## src/rtl/get_d.sv

```systemverilog
// get_d: signed-digit selection for E-mode/L-mode CORDIC-style iterations.
// Define GET_D_BYPASS_EN to make the digit outputs purely combinational.
module get_d #(
    parameter int W = 8
) (
    input  logic                clk,
    input  logic                rst,
    input  logic                ena,
    input  logic                mode,
    input  logic signed [W-1:0] u,
    input  logic signed [W-1:0] v,
    output logic        [1:0]   d_x,
    output logic        [1:0]   d_y
);
    localparam logic signed [W-1:0] HALF      = W'(2 ** (W - 5));
    localparam logic signed [W-1:0] FIVE8     = W'(5 * 2 ** (W - 7));
    localparam logic signed [W-1:0] NEG_HALF  = -HALF;
    localparam logic signed [W-1:0] NEG_FIVE8 = -FIVE8;
    localparam logic [1:0] POS = 2'b01;
    localparam logic [1:0] NEG = 2'b11;
    localparam logic [1:0] ZER = 2'b00;

    logic [1:0] d_x_d, d_y_d;

    // E-mode has an asymmetric lower threshold on u; L-mode flips the digit sign
    always_comb begin
        d_x_d = ZER;
        d_y_d = ZER;
        if (mode) begin
            d_x_d = (u <= NEG_HALF) ? POS : (u >= HALF) ? NEG : ZER;
            d_y_d = (v <= NEG_HALF) ? POS : (v >= HALF) ? NEG : ZER;
        end else begin
            d_x_d = (u <= NEG_FIVE8) ? NEG : (u >= HALF) ? POS : ZER;
            d_y_d = (v <= NEG_HALF)  ? NEG : (v >= HALF) ? POS : ZER;
        end
    end

`ifdef GET_D_BYPASS_EN
    logic unused;
    assign unused = ^{clk, rst, ena};
    assign d_x = d_x_d;
    assign d_y = d_y_d;
`else
    logic [1:0] d_x_q, d_y_q;

    always_ff @(posedge clk) begin
        if (rst) begin
            d_x_q <= ZER;
            d_y_q <= ZER;
        end else if (ena) begin
            d_x_q <= d_x_d;
            d_y_q <= d_y_d;
        end
    end

    assign d_x = d_x_q;
    assign d_y = d_y_q;
`endif
endmodule

```

## config.mk

```make
export PLATFORM = asap7
export DESIGN_NAME = get_d
export DESIGN_NICKNAME = d
export VERILOG_FILES = /design/src/rtl/get_d.sv
export SDC_FILE = /design/constraint.sdc
export NUM_CORES = 1
export LEC_CHECK = 0
export ABC_AREA = 0
export BUFFER_PORTS_ARGS = -buffer_cell BUFx2_ASAP7_75t_R
export CAP_MARGIN = 20
export CORE_AREA = 1.5 1.5 5.6 5.8
export CORNER = WC
export DETAILED_ROUTE_END_ITERATION = 16
export DIE_AREA = 0 0 7.1 7.3
export SYNTH_ARGS = -nofsm -noshare
export SYNTH_HDL_FRONTEND = slang
export SYNTH_SLANG_ARGS = --single-unit
```

## constraint.sdc

```tcl
# times in ps, capacitances in fF
create_clock -name clk -period 445 [get_ports clk]
set_input_delay 66.75 -clock clk [delete_from_list [all_inputs] [get_ports clk]]
set_output_delay 66.75 -clock clk [all_outputs]
set_load 5 [all_outputs]
```

======== Word level (Yosys, flattened, before mapping) ========
Cells that the tools add are included.
operators by class
  $add $sub $neg .......................... 0
  $mul .................................... 0
  div/mod/pow operators ................... 0
  order comparisons ....................... 5
  eq/ne operators ......................... 0
  shift operators ......................... 0
  mux-type cells .......................... 10
  bitwise gates (word level) .............. 0
  reduce and logical (&&, ||, !) cells .... 0
operator list
  cell                number
  $ge 8x5->1 const B  2
  $le 8x4->1 const B  2
  $mux 2              8
  $le 8x5->1 const B  1
  $mux 1              2
word-level totals
  bits in registers ....................... 4
  bits in latches ......................... 0
  RAM bits ................................ 0
  memory bits (read-only) ................. 0
  input bits .............................. 20
  logic and storage cells ................. 17
  memories kept ........................... 0

======== Logic depth before layout (Yosys ltp) ========
  depth in word-level cells ............... 4
  depth in mapped cells ................... 3
  gate-level depth less buffers ........... 3

======== Least setup slack after synthesis ========
Ideal clock, no wire load.
  path kind ............................... input-to-reg
  start ................................... in v[2]
  end ..................................... reg d_y_q[1], in the netlist d_y[1]
  arrival ................................. 182.1 ps
  path slack .............................. 234.0 ps
  cell stages on the path ................. 3
  path buffers ............................ 0
  path through ............................ OR3x1 > AOI211x1 > OA31x2
between the ends
  longest elaborated chain between the ends .. 4
  elaborated cells on any way between the ends .. 6
  classes of those cells .................. 2 x order compare; 4 x mux
ends and longest elaborated chain
  what                  RTL line  source
  from (decl)           11        input logic signed [W-1:0] v,
  $ge 8x5->1            31        d_y_d = (v <= NEG_HALF) ? POS : (v >= HALF) ? NEG : ZER;
  $mux 2 (2 in a row)   31
  $mux 2 *              29        if (mode) begin
  to (signal assigned)  52        d_y_q <= d_y_d;
  to (decl)             44        logic [1:0] d_x_q, d_y_q;
Every way passes the cells marked *; elsewhere a longest branch is shown, timed or not.
A chain may end at the register's enable or synchronous reset.

======== Worst setup path after layout ========
  start ................................... reg d_x_q[1], in the netlist d_x[1]
  end ..................................... out d_x[1]
RTL lines
  what                    RTL line  source
  from (decl)             44
  from (signal assigned)  48        d_x_q <= ZER;
  from (signal assigned)  51        d_x_q <= d_x_d;
  to (decl)               12        output logic [1:0] d_x,
No word-level cell between the ends.

==> results by group <==
STA
  – Period minus WS final: 261.9 ps
  – Max-slew violation total from the final report: 0
  – Number of setup violations in the final report: 0
  – Relative slew slack: 81.13%
  – Slew at the pin closest to its max-slew limit: 60.37 ps
  – Final Hold Fails: 0
  – Setup repair after global routing missed its margin: no
  – Final sum of negative setup slack: 0 ps
  – Achievable Freq: 3.818 GHz
  – Clock skew: 0 ps
  – Share of the clock period used by the worst path after layout: 58.85%

GRT
  – GRT Total Usage: 2.831%
  – Pin count of the biggest net entering global routing: 9
  – Wire length of the first global-routing pass: 176 um
  – Number of global-route vias before repair: 441
  – Total congestion overflow: 0

Clock network
  – TritonCTS clock tree: built
  – Buffers inserted during post-CTS setup optimization: 0
  – Count of clock tree sinks: 4
  – TritonCTS buffer count: 3
  – CTS H-tree depth: 1
  – CTS hold repair buffers: 0
  – Number of gates resized after cts: 0
  – Buffer type at the clock tree root: BUFx2
  – Worst skew pair latency: 50 ps
  – Maximum root-to-sink buffer count: 2
  – CTS clock-pin slew for the worst setup and hold paths: 14 ps

Synth
  – Number of unique standard cell types used by synthesis: 15
  – Avg Synthesized Cell Area: 0.1325 um^2
  – Share of async-settable or async-resettable flops after synthesis: 0%
  – Combined area of all synthesized cells: 4.636 um^2
  – Leading cell type by number of instances after synthesis: INVx1
  – Post-Syn Instances: 35
  – Parity-gate share of the synthesized area counting xor and xnor cells: 0%
  – Number of warning messages in the yosys log: 1
  – Most frequently used flop master after synthesis: DFFHQNx1
  – Cell types occupying the most area after synthesis: DFFHQNx1 25%, OA31x2 14%, AOI21x1 13%, AOI211x1 7.5%, AND3x1 5.7%
  – Area share of fa/ha/maj cells after synthesis: 0%
  – Simple-gate share of the synthesized area: 20.44%
  – Nets in the synthesized netlist: 55
  – Proportion of synthesized chip area in sequential cells: 25.16%
  – Largest family of logic cells by synthesized area: compound AO/OA/AOI/OAI gates
  – Cell types with the highest counts after synthesis: 6 x INVx1, 5 x AOI21x1, 4 x DFFHQNx1
  – Post-synthesis register bit count: 4
  – Fraction of synthesized cell area taken by the top area cell type: 25.16%
  – Compound-gate portion of the synthesized area: 47.48%
  – Cell type with the largest total area after synthesis: DFFHQNx1

Die
  – Die width: 7.100 um
  – Number of primary I/O pins: 24
  – Starting Density: 28.26%
  – DIE AREA: 51.83 um^2
  – Die extent in y: 7.300 um
  – Number of standard-cell rows in the floorplan: 15
  – Core Footprint: 16.40 um^2

Outcome
  – Outcome: finished, final reports clean

Setup path
  – Biggest cell delay along the critical path: 83 ps
  – Cells along the critical path: INVx1, BUFx2
  – Category of the critical setup timing path: flip-flop to primary output
  – Number of buffers and inverters on the critical path: 2
  – Dominant delay contributor by cell family on the critical path: flip-flops
  – Startpoint class of the critical path: flip-flop
  – Worst-path cell with the longest stage delay: DFFHQNx1
  – Arrival time at the worst endpoint: 195 ps
  – Sort of element at the end of the critical path: primary output
  – Critical path fanouts, max: 2
  – Worst path required time: 378 ps

Flow run
  – Count of maximum capacitance violations: 0

Route
  – Via-per-instance ratio: 4.725
  – DRC violations left: 0
  – Detailed-router iteration count before antenna repair: 2
  – First-iteration detailed-routing DRC count: 8
  – Overall via count from detail_route: 430
  – Average routed wire per standard cell: 1.143 um
  – Total length of routed wires: 104 um
  – Number of nets still failing antenna checks after routing: 0

Final layout
  – Fraction of final layout cells sized beyond drive strength 1: 52.46%
  – Antenna diodes: 0
  – Layout overhead on the synthesized area: 59.76%
  – Final layout net count: 83
  – Number of fill cells in the layout: 105

Power
  – Power density of the placed cells: 3606 nW/um^2
  – Clock network power share: 31.6%
  – Net Sw Power: 0.008030 mW
  – Switching Share: 30.06%
  – Power consumption: 0.02671 mW
  – Comb power frac: 32.6%
  – Cell internal power dissipation: 0.01861 mW
  – Static leakage power: 68.22 nW
  – Worst IR Drop VDD: 727.6 uV
  – Proportion of power drawn by flip-flops and latches: 35.8%

Placement
  – Routability cong.: 0.4920
  – Placed wire-length estimate: 96.60 um
  – PortBufs: 23

Worst hold path
  – Classification of the worst-slack hold path: input pin to flip-flop
[power by group through the flow]
| stage | Clock, mW | Combinational [mW] | Sequential [mW] |
|---|---|---|---|
| final | 0.00844 | 0.00870 | 0.00957 |
| after global routing | 0.00917 | 0.00921 | 0.00959 |
| after CTS | 0.00859 | 0.00879 | 0.00958 |
| after detailed placement | 0 | 0.00878 | 0.00974 |
| after global placement | 0 | 0.00872 | 0.00974 |
| after floorplan | 0 | 0.00477 | 0.00972 |
[layer usage]
metal	routed length (um)	vias up	GRT usage, %
M1	-	185	-
M2	36	203	4.628
M3	36	29	4.098
M4	19	13	3.325
M5	11	0	2.375
M6	0	0	0
M7	0	-	0
[cells in the final DEF (no fill, tap or decap), types with 2 or more instances in the layout]
cell type / Yosys / routed
BUFx2: 0 / 26
AND3x1: 3 / 3
OA31x2: 3 / 3
AO21x1: 2 / 2
INVx1: 6 / 6
DFFHQNx1: 4 / 4
OR4x1: 2 / 2
OR3x1: 2 / 2
AOI21x1: 5 / 5
AOI211x1: 2 / 2
[registers in the layout, indices dropped and copies added, names as in the netlist]
name	cells
d_x	2
d_y	2
[stage by stage]
stage / hold slack [ps] / worst slack [ps] / area, um^2 / instances / utilization (%)
floorplan: 63.28 / 234.0 / 4.636 / 35 / -
global placement: 87.36 / 203.1 / 7.188 / 88 / 43.82
detailed placement: 86.88 / 202.4 / 7.188 / 88 / 43.82
CTS: 47.32 / 181.0 / 7.407 / 91 / 45.16
global route: 49.76 / 176.1 / 7.407 / 91 / 45.16
finish: 47.99 / 183.1 / 7.407 / 91 / 45.16
[kinds of logic (layout without fill, tap and decap cells)]
| family | count (synthesis) | after routing |
|---|---|---|
| flip-flops | 4 | 4 |
| AND/OR/NAND/NOR | 10 | 10 |
| buffers and inverters | 7 | 33 |
| AO/OA/AOI/OAI | 14 | 14 |
[worst paths after layout]
path	start	endpoint	slack [ps]	cells after the start
setup / recovery	d_x[1]	d_x[1]	183	2
hold / removal	rst	d_y[0]	48	2
setup reg to reg	d_x[1]	d_x[1]	282	2
hold reg to reg	d_y[0]	d_y[0]	88	1
[area by class of cell]
| class | count | area (um^2) | area share, % |
|---|---|---|---|
| multi-input cells | 24 | 3.149 | 42.52 |
| flip-flops and latches | 4 | 1.166 | 15.75 |
| repair buffers | 23 | 1.677 | 22.64 |
| clock buffers | 3 | 0.2187 | 2.953 |
| inverters | 7 | 0.3208 | 4.331 |
| well taps | 30 | 0.8748 | 11.81 |
(Power assumes the default switching activity.)
